**config.mk**
```make
export PLATFORM = asap7
export DESIGN_NAME = s_key_scheduler_flat
export DESIGN_NICKNAME = d
export VERILOG_FILES = /design/src/rtl/s_key_scheduler_if.sv /design/src/rtl/s_key_scheduler.sv /design/src/flat_wrapper.sv
export SDC_FILE = /design/constraint.sdc
export NUM_CORES = 1
export LEC_CHECK = 0
export BUFFER_PORTS_ARGS = -buffer_cell BUFx2_ASAP7_75t_R
export CORE_MARGIN = 1
export CORE_UTILIZATION = 35
export CORNER = BC
export DETAILED_ROUTE_END_ITERATION = 10
export PLACE_DENSITY = 0.53
export SLEW_MARGIN = 20
export SYNTH_ARGS = -nofsm -noshare
export SYNTH_HDL_FRONTEND = slang
export SYNTH_SLANG_ARGS = --single-unit
```
**constraint.sdc**
```tcl
# times in ps, capacitances in fF
create_clock -name clk -period 890 [get_ports clk]
set_input_delay 178 -clock clk [delete_from_list [all_inputs] [get_ports clk]]
set_output_delay 178 -clock clk [all_outputs]
set_load 1 [all_outputs]
```
**src/rtl/s_key_scheduler_if.sv**
```systemverilog
// S-memory port and control bundle for the RC4 key-scheduling stage.
// The master side is the scheduler; the slave side is the RAM/controller environment.
interface s_key_scheduler_if;
  logic        start;
  logic [23:0] secret_key;
  logic [7:0]  q;
  logic [7:0]  address;
  logic [7:0]  data;
  logic        s_mem_wren;
  logic        done;

  modport master (
    input  start, secret_key, q,
    output address, data, s_mem_wren, done
  );

  modport slave (
    output start, secret_key, q,
    input  address, data, s_mem_wren, done
  );
endinterface

```
**src/rtl/s_key_scheduler.sv**
```systemverilog
// RC4 KSA swap loop over a 256x8 single-port S memory with registered address.
// Optional macro KSA_SKIP_EQUAL_EN skips the read/swap of s[j] when j equals i.
module s_key_scheduler #(
  parameter int unsigned KEY_LEN = 3
) (
  input logic                clk,
  input logic                rst,
  s_key_scheduler_if.master  mem_bus
);

  typedef enum logic [3:0] {
    StIdle, StRdI, StWtI, StRdJ, StWtJ, StWrI, StWrJ, StNext, StDone
  } state_e;

  state_e      state_q, state_d;
  logic [7:0]  i_q, i_d;
  logic [7:0]  j_q, j_d;
  logic [1:0]  k_q, k_d;
  logic [7:0]  si_q, si_d;
  logic [7:0]  sj_q, sj_d;
  logic [23:0] key_q, key_d;

  logic [7:0]  key_byte;
  logic [7:0]  j_sum;
  logic [7:0]  addr;
  logic [7:0]  wdata;
  logic        wren;
  logic        done_pulse;

  always_ff @(posedge clk) begin
    if (!rst) begin
      state_q <= StIdle;
      i_q     <= 8'd0;
      j_q     <= 8'd0;
      k_q     <= 2'd0;
      si_q    <= 8'd0;
      sj_q    <= 8'd0;
      key_q   <= 24'd0;
    end else begin
      state_q <= state_d;
      i_q     <= i_d;
      j_q     <= j_d;
      k_q     <= k_d;
      si_q    <= si_d;
      sj_q    <= sj_d;
      key_q   <= key_d;
    end
  end

  always_comb begin
    case (k_q)
      2'd0:    key_byte = key_q[23:16];
      2'd1:    key_byte = key_q[15:8];
      default: key_byte = key_q[7:0];
    endcase
  end

  assign j_sum = j_q + mem_bus.q + key_byte;

  always_comb begin
    state_d    = state_q;
    i_d        = i_q;
    j_d        = j_q;
    k_d        = k_q;
    si_d       = si_q;
    sj_d       = sj_q;
    key_d      = key_q;
    addr       = 8'd0;
    wdata      = 8'd0;
    wren       = 1'b0;
    done_pulse = 1'b0;

    case (state_q)
      StIdle: begin
        if (mem_bus.start) begin
          key_d   = mem_bus.secret_key;
          i_d     = 8'd0;
          j_d     = 8'd0;
          k_d     = 2'd0;
          state_d = StRdI;
        end
      end
      StRdI: begin
        addr    = i_q;
        state_d = StWtI;
      end
      StWtI: begin
        addr    = i_q;
        si_d    = mem_bus.q;
        j_d     = j_sum;
`ifdef KSA_SKIP_EQUAL_EN
        state_d = (j_sum == i_q) ? StNext : StRdJ;
`else
        state_d = StRdJ;
`endif
      end
      StRdJ: begin
        addr    = j_q;
        state_d = StWtJ;
      end
      StWtJ: begin
        addr    = j_q;
        sj_d    = mem_bus.q;
        state_d = StWrI;
      end
      StWrI: begin
        addr    = i_q;
        wdata   = sj_q;
        wren    = 1'b1;
        state_d = StWrJ;
      end
      // Written last so an i==j swap leaves the original value in place.
      StWrJ: begin
        addr    = j_q;
        wdata   = si_q;
        wren    = 1'b1;
        state_d = StNext;
      end
      StNext: begin
        if (i_q == 8'hFF) begin
          state_d = StDone;
        end else begin
          i_d     = i_q + 8'd1;
          k_d     = (k_q == 2'(KEY_LEN - 1)) ? 2'd0 : k_q + 2'd1;
          state_d = StRdI;
        end
      end
      StDone: begin
        done_pulse = 1'b1;
        state_d    = StIdle;
      end
      default: state_d = StIdle;
    endcase
  end

  assign mem_bus.address    = addr;
  assign mem_bus.data       = wdata;
  assign mem_bus.s_mem_wren = wren;
  assign mem_bus.done       = done_pulse;

endmodule

```
**src/flat_wrapper.sv**
```systemverilog
// flat-port wrapper written by rule: the top's interface ports become plain ports
module s_key_scheduler_flat 
#(
  parameter int unsigned KEY_LEN = 3
)
  (clk, rst, mem_bus_start, mem_bus_secret_key, mem_bus_q, mem_bus_address, mem_bus_data, mem_bus_s_mem_wren, mem_bus_done);
  s_key_scheduler_if mem_bus_i ();
  input logic clk;
  input logic rst;
  input wire logic [$bits(mem_bus_i.start)-1:0] mem_bus_start;
  input wire logic [$bits(mem_bus_i.secret_key)-1:0] mem_bus_secret_key;
  input wire logic [$bits(mem_bus_i.q)-1:0] mem_bus_q;
  output wire logic [$bits(mem_bus_i.address)-1:0] mem_bus_address;
  output wire logic [$bits(mem_bus_i.data)-1:0] mem_bus_data;
  output wire logic [$bits(mem_bus_i.s_mem_wren)-1:0] mem_bus_s_mem_wren;
  output wire logic [$bits(mem_bus_i.done)-1:0] mem_bus_done;
  assign mem_bus_i.start = mem_bus_start;
  assign mem_bus_i.secret_key = mem_bus_secret_key;
  assign mem_bus_i.q = mem_bus_q;
  assign mem_bus_address = mem_bus_i.address;
  assign mem_bus_data = mem_bus_i.data;
  assign mem_bus_s_mem_wren = mem_bus_i.s_mem_wren;
  assign mem_bus_done = mem_bus_i.done;
  s_key_scheduler #(.KEY_LEN(KEY_LEN)) u_core (.clk(clk), .rst(rst), .mem_bus(mem_bus_i));
endmodule
```
== Yosys cells after proc, flatten, opt, wreduce, memory -nomap -nowiden ==
Cells that the tools add are included.

* Logic and storage cells: 50
* Output and inout bits: 18
* Bits in registers: 62
* Input bits: 35

* Muxes and demuxes: 16
* Reductions and logical operators: 10
* Add/subtract/negate cells: 4
* Equal/unequal tests: 13

{| class="wikitable"
|+ Operator list
! operator !! count
|-
| $pmux 8 s2 || 5
|-
| $pmux 4 s8 || 1
|-
| $add 8x8->8 || 2
|-
| $eq 4x3->1 const B || 4
|-
| $mux 8 || 2
|-
| $add 8x1->8 const B || 1
|-
| $eq 4x2->1 const B || 2
|-
| $eq 8x8->1 const B || 1
|-
| $mux 4 || 2
|-
| $mux 2 || 3
|-
| $reduce_or 3->1 || 2
|-
| $eq 4x1->1 const B || 1
|-
| $eq 4x4->1 const B || 1
|-
| $logic_not 4->1 || 1
|-
| $ne 2x2->1 const B || 2
|-
| $pmux 2 s2 || 1
|-
| $reduce_and 2->1 || 2
|-
| $reduce_bool 2->1 || 2
|-
| $reduce_and 3->1 || 1
|-
| $add 2x1->2 const B || 1
|-
| $eq 2x1->1 const B || 1
|-
| $eq 2x2->1 const B || 1
|-
| $logic_not 2->1 || 1
|-
| $mux 1 || 2
|-
| $reduce_or 2->1 || 1
|}

== Longest topological paths before layout ==
Gate-level depths: netlist (run 1).

* Depth in word-level cells: 4
* Depth in mapped cells: 14
* Mapped depth without buffers: 13

== Least setup slack after synthesis (run 1) ==
Ideal clock, no wire load.

* Path kind: input to register
* Start point: input mem_bus_q[1]
* End point: register u_core.j_q[5]
* Path slack: 500.6 ps
* Setup time: 15.0 ps
* Required time: 875.0 ps
* Arrival: 374.4 ps
* Path buffers: 0
* Stages on the path: 10
* Cells stage by stage: INVx1 FAx1 NAND2x1 FAx1 INVx1 MAJx2 MAJx2 XNOR2x2 AO32x1 AND2x2

* Longest elaborated chain between the ends: 3

{| class="wikitable"
|+ Ends and longest elaborated chain
! element !! RTL line !! RTL
|-
| from (decl) || flat_wrapper.sv:12 || <nowiki>input wire logic [$bits(mem_bus_i.q)-1:0] mem_bus_q;</nowiki>
|-
| $add 8x8->8 (2 in a row) || s_key_scheduler.sv:58 || <nowiki>assign j_sum = j_q + mem_bus.q + key_byte;</nowiki>
|-
| $pmux 8 s2 || s_key_scheduler.sv:73 || <nowiki>case (state_q)</nowiki>
|-
| to (signal assigned) || s_key_scheduler.sv:42 || <nowiki>j_q <= j_d;</nowiki>
|-
| to (decl) || s_key_scheduler.sv:17 || <nowiki>logic [7:0] j_q, j_d;</nowiki>
|}

Every way passes these cells.
A chain may end at the register's enable or synchronous reset.

== Final worst setup path (run 1) ==
* Start point: register u_core.state_q[2]
* End point: output mem_bus_data[4]

* Longest elaborated chain between the ends: 2
* Elaborated cells between the ends (all ways): 3
* Classes of those cells: 2 x eq/ne; 1 x mux

{| class="wikitable"
|+ Ends and longest elaborated chain
! element !! RTL line !! RTL
|-
| from (decl) || s_key_scheduler.sv:15 || <nowiki>state_e state_q, state_d;</nowiki>
|-
| from (signal assigned) || s_key_scheduler.sv:32 || <nowiki>state_q <= StIdle;</nowiki>
|-
| from (signal assigned) || s_key_scheduler.sv:40 || <nowiki>state_q <= state_d;</nowiki>
|-
| $eq 4x3->1 || s_key_scheduler.sv:73 ||
|-
| $pmux 8 s2 * || s_key_scheduler.sv:73 ||
|-
| to (decl) || flat_wrapper.sv:14 || <nowiki>output wire logic [$bits(mem_bus_i.data)-1:0] mem_bus_data;</nowiki>
|}

Every way passes the cells marked *; elsewhere a longest branch is shown, timed or not.

==> qor.yml, run 1 <==
hold_buffers: 0
netlist_instances: 373
drt_wl_total_um: 1015
drc: 0
finalWeightedCongestion: 0.5208
die_x_um: 13.81
die-area_um2: 190.8
wl_m2_um: 425
final_util: 0.4091
ant_nets: 0
startpoint_type: "flop"
min_period_ps: 411.6
rsz0062_at_grt: "no"
num_antenna_cells: 0
overflow: 0
cts_inserted_buffers: 9
final_common_cell: "DFFHQNx1"
outcome: "finished clean"
via_per_inst: 6.919
finalPower_mw: 0.2996
via_count: 3487
powerDensity_nw_per_um2: 5359
io_buffer_count: 52
fin_crit_sh: 0.4625
fin_skew_ps: 2.649
firstDrtPassIters: 3
grt_max_degree: 58
critPathKind: "reg2out"
synth_flop_cell: "DFFHQNx1"
grt_pass1_vias: 3156
clkSinkCount: 62
coreArea_um2: 136.7
initial_core_util: 0.3575
dp_slack_ps: 474.2
m4_length_um: 80
wire_per_inst_um: 2.014
dp_hpwl_um: 733.3
cts_tree: "done"
timing.fmax_mhz: 2429
dp_cells: 488
io_pins: 53
avgSynthCellArea_um2: 0.1310
grt_pass1_wl_um: 1607
grt_use_total: 0.06754
drive_above_1_share: 0.4067
path_clk_slew_ps: 16
clock_path_buffers: 2
max_cap_viol_count: 0
cp_max_fo: 9
insertion_delay_ps: 47
nNetsFinal: 456
final-setup-viol-count: 0
ys_types: 34
m3WireLength_um: 481
cts_htree_levels: 3
rows: 43
p_leak_nw: 34.44
hp-class: "reg2reg"
async_reset_ff_frac: 0
root_buffer: "BUFx4"
synth_seq_cells: 62
slew_viol_final: 0
synth_fp_nets: 416
hold_violations: 0
layout.cells.non_filler: 504
drt_iter0_markers: 51
end_kind: "output pin"
cp.required_ps: 712
setup_tns_ps: 0
final_cell_mix: "62 x DFFHQNx1, 58 x NAND2x1, 53 x OA211x2, 53 x BUFx2, 47 x INVx1"
areaGrowthSynthToFinish_pct: 14.44
tightest_slew_ps: 135.6
setup_ws_ps: 478.4
slew_headroom: 0.5763
yosysSeqAreaShare: 0.3700
die_y_um: 13.81
cts_resized: 0
cp.arrival_ps: 234
synth_area_um2: 48.86
ir_worst_vdd_mv: 1.315
yosys_warnings: 1
postCtsSetupRepairBufs: 0
==> synth_stat cells (3+ instances only) <==
master     n  area [µm²]
BUFx2     22       1.604
OAI22x1   17       2.479
NOR2x1     9      0.7873
AND3x1     6      0.5249
OA211x2   53       6.182
OAI21x1    4      0.4666
XOR2x2     4      0.6415
AO32x1     6      0.6998
DFFHQNx1  62       18.08
XNOR2x2    8       1.283
AO21x1    16       1.400
AND2x2    11      0.9623
NAND2x1   58       5.074
MAJx2      3      0.3937
AND4x1     3      0.3062
AO221x1    3      0.4374
OA21x2    11       1.123
INVx1     47       2.056
FAx1       8       1.633
==> final timing paths <==
| kind | start | end | slack (ps) | cells past startpoint |
|---|---|---|---|---|
| max | u_core.state_q[2] | mem_bus_data[4] | 478 | 5 |
| min | u_core.i_q[3] | u_core.i_q[3] | 53 | 2 |
| max reg2reg | u_core.k_q[0] | u_core.j_q[5] | 533 | 13 |
| min reg2reg | u_core.i_q[3] | u_core.i_q[3] | 53 | 2 |
==> stage by stage <==
| step | instance area, µm² | hold WS [ps] |
|---|---|---|
| floorplan | 48.86 | 49.81 |
| global placement | 53.35 | 51.65 |
| detailed placement | 53.35 | 52.02 |
| CTS | 55.91 | 52.69 |
| global route | 55.91 | 53.90 |
| finish | 55.91 | 52.77 |
==> final cells by class <==
class                   instances  area (µm²)
fillers                       703       80.76
well taps                      86       2.508
inverters                      47       2.056
multi-input cells             240       26.83
flip-flops and latches         62       18.08
clock inverters                 2      0.1458
clock buffers                  14       2.420
repair buffers                 53       3.878
==> where the power goes <==
part | leakage [nW] | internal [mW] | switching [mW] | total, mW
clock network | 2.28 | 0.0740 | 0.0424 | 0.116
logic | 22.0 | 0.0323 | 0.0306 | 0.0629
registers | 10.1 | 0.115 | 0.00550 | 0.120
==> critical path, stage by stage, from the launching register on <==
cell and delay, ps:
DFFHQNx1 54, INVx1 20, AND2x2 26, NAND2x1 47
OAI22x1 17, BUFx2 18
==> sequential cells by signal, indices dropped and copies added (netlist names) <==
signal          flops
u_core.i_q          8
u_core.j_q          8
u_core.k_q          2
u_core.key_q       24
u_core.si_q         8
u_core.sj_q         8
u_core.state_q      4
==> kinds of logic (layout without fill, tap and decap cells) <==
group / after synthesis / in the layout / synth area share
AOI/OAI and AO/OA: 114 / 114 / 0.2736
and+or+nand+nor: 102 / 102 / 0.1910
buffers and inverters: 71 / 116 / 0.08087
DFF: 62 / 62 / 0.3700
xor gates and xnor gates: 13 / 13 / 0.04297
adders and majority gates: 11 / 11 / 0.04148
==> per-layer routing <==
metal,share of wire,vias up,track usage
M2,0.42,1935,0.1521
M5,0.027,0,0.01785
M3,0.47,155,0.1271
M7,0,-,0
M4,0.079,39,0.03443
M6,0,0,0
M1,-,1358,-
No activity file was read; power rests on OpenSTA's default activity.
==> inputs of run 2 (changes only) <==
--- a/config.mk
+++ b/config.mk
@@ -10,7 +10,7 @@
 export CORE_UTILIZATION = 35
 export CORNER = BC
 export DETAILED_ROUTE_END_ITERATION = 10
-export PLACE_DENSITY = 0.53
+export PLACE_DENSITY = 0.55
 export SLEW_MARGIN = 20
 export SYNTH_ARGS = -nofsm -noshare
 export SYNTH_HDL_FRONTEND = slang
==> constraint.sdc (replaced) <==
# times in ps, capacitances in fF
create_clock -name clk -period 370 [get_ports clk]
set_input_delay 74 -clock clk [delete_from_list [all_inputs] [get_ports clk]]
set_output_delay 74 -clock clk [all_outputs]
set_load 1 [all_outputs]
==> qor.yml, run 2 (synthesized netlist as in run 1, its figures left out) <==
cts_tree: "done"
dp_hpwl_um: 747.1  # +1.9%
grt_use_total: 0.06566  # -0.001872
final_cell_mix: "62 x DFFHQNx1, 58 x NAND2x1, 55 x BUFx2"
final-setup-viol-count: 0  # unchanged
areaGrowthSynthToFinish_pct: 13.01
slew_viol_final: 0  # unchanged
fin_crit_sh: 0.9059
cpPeakStageDelay_ps: 76  # +22 ps
grt_pass1_wl_um: 1577  # -1.9%
min_from: "mem_bus_secret_key[7]"
overflow: 0  # unchanged
ir_worst_vdd_mv: 2.704  # +110%
grt_pass1_vias: 3165  # +0.29%
cts_htree_levels: 3  # unchanged
cp_common_cell: "AO21x1"
coreArea_um2: 136.7  # unchanged
largest-register: "u_core.key_q"
min_period_ps: 335.2
p_leak_nw: 33.75  # -2.0%
die_x_um: 13.81  # unchanged
nNetsFinal: 459  # +0.66%
r2r_cells: 9  # -4
insertion_delay_ps: 46  # about the same
final_util: 0.4040  # -0.005120
grt_max_degree: 57  # -1.7%
io_buffer_count: 52  # unchanged
clkSinkCount: 62  # unchanged
ff2ff_setup_slack_ps: 35  # -498 ps
end_kind: "flop"
root_buffer: "BUFx4"
largest_register_ffs: 24  # unchanged
cp_num_buf_inv: 1  # -1
powerDensity_nw_per_um2: 11390  # +110%
r2r_end: "u_core.j_q[7]"
grt_use_m2: 0.1512  # -0.0008438
slew_headroom: 0.5796  # +0.003310
cp.arrival_ps: 380  # +146 ps
finalWeightedCongestion: 0.5595  # +7.4%
busiest_layer: "M2"
final_common_cell: "DFFHQNx1"
startpoint_type: "flop"
initial_core_util: 0.3575  # unchanged
globalRoutem4Util: 0.02412  # -0.01031
path_clk_slew_ps: 15  # about the same
via_per_inst: 6.751  # -2.4%
io_pins: 53  # unchanged
max_cap_viol_count: 0  # unchanged
clock_path_buffers: 2  # unchanged
cp.required_ps: 415  # -297 ps
outcome: "finished clean"
cp_slowest_cell: "FAx1"
drt_iter0_markers: 104  # +100%
hold_path_depth: 2  # unchanged
rows: 43  # unchanged
wire_per_inst_um: 1.986  # -1.4%
hold_violations: 0  # unchanged
num_antenna_cells: 0  # unchanged
setup_tns_ps: 0  # unchanged
tightest_slew_ps: 134.5  # -1.059 ps
ant_nets: 0  # unchanged
r2r-start: "u_core.k_q[0]"
drc: 0  # unchanged
crit_family: "compound AO/OA/AOI/OAI gates"
hold_buffers: 0  # unchanged
cp_max_fo: 11  # +2
die-area_um2: 190.8  # unchanged
cts_resized: 0  # unchanged
path_cells: "BUFx3 > OA211x2 > AO21x1 > FAx1 > MAJx2 > AO21x1 > AO221x1 > OA21x2 > AO32x1"
holdPathEnd: "u_core.key_q[7]"
timing.fmax_mhz: 2984
critPathKind: "reg2reg"
grt_use_m3: 0.1203  # -0.006822
die_y_um: 13.81  # unchanged
drt_wl_total_um: 1005  # -0.99%
postCtsSetupRepairBufs: 0  # unchanged
fillers: 703  # unchanged
hp-class: "in2reg"
via_count: 3416  # -2.0%
drive_above_1_share: 0.4095  # +0.002825
rsz0062_at_grt: "no"
firstDrtPassIters: 4  # +1
cts_inserted_buffers: 9  # unchanged
fin_skew_ps: 2.821  # +0.1716 ps
## run 2: changes by cell type in the layout (fill, tap and decap cells not counted), sizes merged
cell,change
INV,-2
BUF,+4
## run 2: worst reg2reg max path: stages (launching register included)
cell,delay (ps)
DFFHQNx1,64
BUFx3,31
OA211x2,24
AO21x1,20
FAx1,76
MAJx2,40
AO21x1,17
AO221x1,24
OA21x2,18
AO32x1,21
## run 2: per-layer routing
metal | vias to the layer above | wire, µm
M1 | 1363 | -
M2 | 1880 | 437
M4 | 38 | 60
M6 | 0 | 0
M3 | 135 | 470
M7 | - | 0
M5 | 0 | 37
## run 2: per-stage QoR
step | hold WS (ps) | std cells | setup WS [ps] | power [mW] | area (µm²)
2_1_floorplan | 49.81 | 373 | 37.03 | 0.4301 | 48.86
3_3_place_gp | 51.65 | 491 | 35.56 | 0.4499 | 53.61
3_5_place_dp | 51.59 | 491 | 29.40 | 0.4501 | 53.61
4_1_cts | 45.80 | 506 | 35.06 | 0.6326 | 55.21
5_1_grt | 44.06 | 506 | 27.73 | 0.6484 | 55.21
6_report | 46.88 | 506 | 34.83 | 0.6289 | 55.21
## run 2: how the worst max path moves through the flow
stage	startpoint	slack, ps	to	cells past startpoint
2_1_floorplan	u_core.k_q[0]	37	u_core.j_q[5]	14
3_3_place_gp	u_core.k_q[0]	36	u_core.j_q[7]	9
5_1_grt	u_core.k_q[0]	28	u_core.j_q[7]	9
6_report	u_core.k_q[0]	35	u_core.j_q[7]	9
4_1_cts	u_core.k_q[0]	35	u_core.j_q[7]	9
3_5_place_dp	u_core.k_q[0]	29	u_core.j_q[7]	9
## run 2: cell type report
class	count	area [µm²]	area share
clock buffers	15	1.604	0.02905
repair buffers	56	4.141	0.07499
inverters	47	2.056	0.03723
multi-input cells	240	26.83	0.4859
flip-flops and latches	62	18.08	0.3274
well taps	86	2.508	0.04542
## run 2: power by group
group | internal [mW] | total [mW] | switching [mW]
clock | 0.0991 | 0.188 | 0.0887
sequential | 0.277 | 0.290 | 0.0136
combinational | 0.0782 | 0.151 | 0.0726
==> inputs of run 3 (changes only) <==
--- a/config.mk
+++ b/config.mk
@@ -5,10 +5,12 @@
 export SDC_FILE = /design/constraint.sdc
 export NUM_CORES = 1
 export LEC_CHECK = 0
+export ABC_AREA = 1
 export BUFFER_PORTS_ARGS = -buffer_cell BUFx2_ASAP7_75t_R
 export CORE_MARGIN = 1
 export CORE_UTILIZATION = 35
 export CORNER = BC
+export CTS_CLUSTER_DIAMETER = 5
 export DETAILED_ROUTE_END_ITERATION = 10
 export PLACE_DENSITY = 0.55
 export SLEW_MARGIN = 20
==> qor.yml, run 3 <==
critPathKind: "reg2out"
cp_max_fo: 14  # +3
finalPower_mw: 0.7203  # +15%
end_kind: "output pin"
via_count: 3573  # +4.6%
dp_hpwl_um: 811.6  # +8.6%
yosysSeqAreaShare: 0.3509  # -0.01916
largest_register_ffs: 24  # unchanged
hold_path_depth: 2  # unchanged
holdPathEnd: "u_core.si_q[2]"
cp.arrival_ps: 280  # -100 ps
r2r_end: "u_core.j_q[7]"
insertion_delay_ps: 47  # about the same
min_period_ps: 353.7  # +18.53 ps
r2r-start: "u_core.k_q[1]"
grt_use_m2: 0.1616  # +0.01035
min_from: "mem_bus_q[2]"
slew_viol_final: 0  # unchanged
hold_violations: 0  # unchanged
num_antenna_cells: 0  # unchanged
slew_headroom: 0.5910  # +0.01145
multi_input_area_um2: 28.77  # +7.2%
synth_fp_nets: 443  # +6.5%
path_clk_slew_ps: 16  # about the same
via_per_inst: 6.629  # -1.8%
root_buffer: "BUFx4"
ir_worst_vdd_mv: 2.386  # -12%
fin_skew_ps: 3.486  # +0.6652 ps
drt_wl_total_um: 1077  # +7.2%
synth.top_cells.by_count: "63 x INVx1, 62 x DFFHQNx1, 53 x OA21x2, 33 x NAND2x1, 21 x AOI21x1"
yosysMostFrequentCell: "INVx1"
rows: 44  # +2.3%
avgSynthCellArea_um2: 0.1288  # -1.7%
io_buffer_count: 52  # unchanged
grt_use_total: 0.07064  # +0.004972
netlist_instances: 400  # +7.2%
fin_crit_sh: 0.9560  # +0.05009
cts_tree: "done"
fillers: 759  # +8.0%
switching_power_mw: 0.2295  # +31%
synth_area_um2: 51.53  # +5.5%
drive_above_1_share: 0.4058  # -0.003759
place_area_um2: 56.51  # +5.4%
ant_nets: 0  # unchanged
final_common_cell: "INVx1"
firstDrtPassIters: 4  # unchanged
m4_length_um: 85  # +42%
final_cell_mix: "63 x INVx1, 62 x DFFHQNx1, 57 x BUFx2"
postCtsSetupRepairBufs: 0  # unchanged
yosysTopAreaCell: "DFFHQNx1"
largest-register: "u_core.key_q"
synth_seq_cells: 62  # unchanged
overflow: 0  # unchanged
io_pins: 53  # unchanged
synth_flop_cell: "DFFHQNx1"
outcome: "finished clean"
globalRoutem4Util: 0.02954  # +0.005424
r2r_cells: 13  # +4
areaGrowthSynthToFinish_pct: 12.85
die_y_um: 14.13  # +2.3%
wl_m2_um: 468  # +7.1%
busiest_layer: "M2"
cts_htree_levels: 3  # unchanged
rsz0062_at_grt: "no"
p_sw_frac: 0.3186  # +0.04053
wire_per_inst_um: 1.998  # +0.60%
cts_inserted_buffers: 9  # unchanged
clock_path_buffers: 2  # unchanged
path_cells: "INVx2 > NOR2x1 > AND2x2 > AO21x1 > AOI21x1 > OAI22x1 > BUFx2"
async_reset_ff_frac: 0  # unchanged
drt_iter0_markers: 66  # -37%
startpoint_type: "flop"
coreArea_um2: 143.7  # +5.1%
clkSinkCount: 62  # unchanged
p_clk_frac: 0.262  # -0.037
p_leak_nw: 35.57  # +5.4%
die_x_um: 14.13  # +2.3%
hp-class: "in2reg"
drc: 0  # unchanged
initial_core_util: 0.3586  # +0.001085
grt_use_m3: 0.1311  # +0.01088
cp.required_ps: 296  # -119 ps
p_seq_frac: 0.433  # -0.029
final-setup-viol-count: 0  # unchanged
grt_pass1_vias: 3411  # +7.8%
ys_types: 33  # -2.9%
hold_buffers: 0  # unchanged
grt_pass1_wl_um: 1715  # +8.8%
finalWeightedCongestion: 0.5569  # -0.46%
cts_resized: 0  # unchanged
timing.fmax_mhz: 2827  # -5.2%
grt_max_degree: 51  # -11%
regArea_um2: 18.08  # unchanged
synth.area.top_cells: "DFFHQNx1 35%, OA21x2 10%, NAND2x1 5.6%"
max_cap_viol_count: 0  # unchanged
combPwrFrac: 0.305  # +0.065
final_area_um2: 58.15  # +5.3%
yosys_warnings: 1  # unchanged
dp_slack_ps: 42.89  # +13.49 ps
m3WireLength_um: 497  # +5.7%
setup_ws_ps: 16.30  # -18.53 ps
nNetsFinal: 489  # +6.5%
setup_tns_ps: 0  # unchanged
ff2ff_setup_slack_ps: 38  # +4 ps
powerDensity_nw_per_um2: 12390  # +8.8%
cpPeakStageDelay_ps: 56  # -20 ps
tightest_slew_ps: 130.9  # -3.663 ps
cp_slowest_cell: "DFFHQNx1"
internal_power_mw: 0.4907  # +8.1%
die-area_um2: 199.7  # +4.7%
synth_top_area_frac: 0.3509  # -0.01916
-- run 3: changes by cell type after synthesis, sizes merged, moves of 7 or more --
cell / before / now
NAND3: 0 / 9
OA211: 53 / 18
OA21: 11 / 53
AO21: 16 / 9
NAND2: 58 / 34
OAI22: 17 / 9
INV: 47 / 68
NOR2: 9 / 20
OAI21: 4 / 13
AOI21: 2 / 21
-- run 3: area by class of cell --
type	instances	share of cell area
inverters	68	0.05391
well taps	88	0.04413
multi-input cells	251	0.4947
clock buffers	16	0.02808
repair buffers	54	0.06820
flip-flops and latches	62	0.3109
-- run 3: worst max-delay path by stage --
stage / start / end / slack, ps / cells past startpoint
after global routing: u_core.state_q[0] / mem_bus_address[7] / 3 / 7
after CTS: u_core.state_q[0] / mem_bus_address[7] / 15 / 7
after global placement: u_core.k_q[1] / u_core.j_q[7] / 49 / 13
final: u_core.state_q[0] / mem_bus_address[7] / 16 / 7
after floorplan: u_core.k_q[1] / u_core.j_q[7] / 52 / 14
after detailed placement: u_core.k_q[1] / u_core.j_q[7] / 43 / 13
-- run 3: per-layer routing --
layer  share of wire  up-vias
M7                 0        -
M5             0.024        0
M2              0.43     1977
M3              0.46      150
M1                 -     1415
M6                 0        0
M4             0.079       31
-- run 3: kinds of logic (layout without fill, tap and decap cells) --
logic type / count (synthesis) / in the layout / share of synthesized area
flops: 62 / 62 / 0.3509
simple gates: 93 / 93 / 0.1910
xor+xnor: 8 / 8 / 0.02490
buf+inv: 87 / 138 / 0.09083
fa+ha+maj: 9 / 9 / 0.03424
compound gates: 141 / 141 / 0.3081
-- run 3: per-stage QoR --
stage | hold WS (ps) | utilization | cells
4_1_cts | 40.47 | 0.4046 | 539
3_3_place_gp | 45.76 | 0.3933 | 523
2_1_floorplan | 43.33 | - | 400
6_report | 43.25 | 0.4046 | 539
5_1_grt | 39.86 | 0.4046 | 539
3_5_place_dp | 46.12 | 0.3933 | 523
-- run 3: critical path, delay by kind of cell, from the launching register on --
family / cells / cell delay (ps)
AO/OA/AOI/OAI: 3 / 80
AND/OR/NAND/NOR: 2 / 52
buffers and inverters: 2 / 37
flip-flops: 1 / 56
-- run 3: power by group through the flow --
stage / registers, mW / clock network, mW / logic [mW]
after global routing: 0.313 / 0.200 / 0.231
after detailed placement: 0.321 / 0 / 0.220
after global placement: 0.321 / 0 / 0.218
after CTS: 0.312 / 0.193 / 0.221
final: 0.312 / 0.189 / 0.220
after floorplan: 0.317 / 0 / 0.198
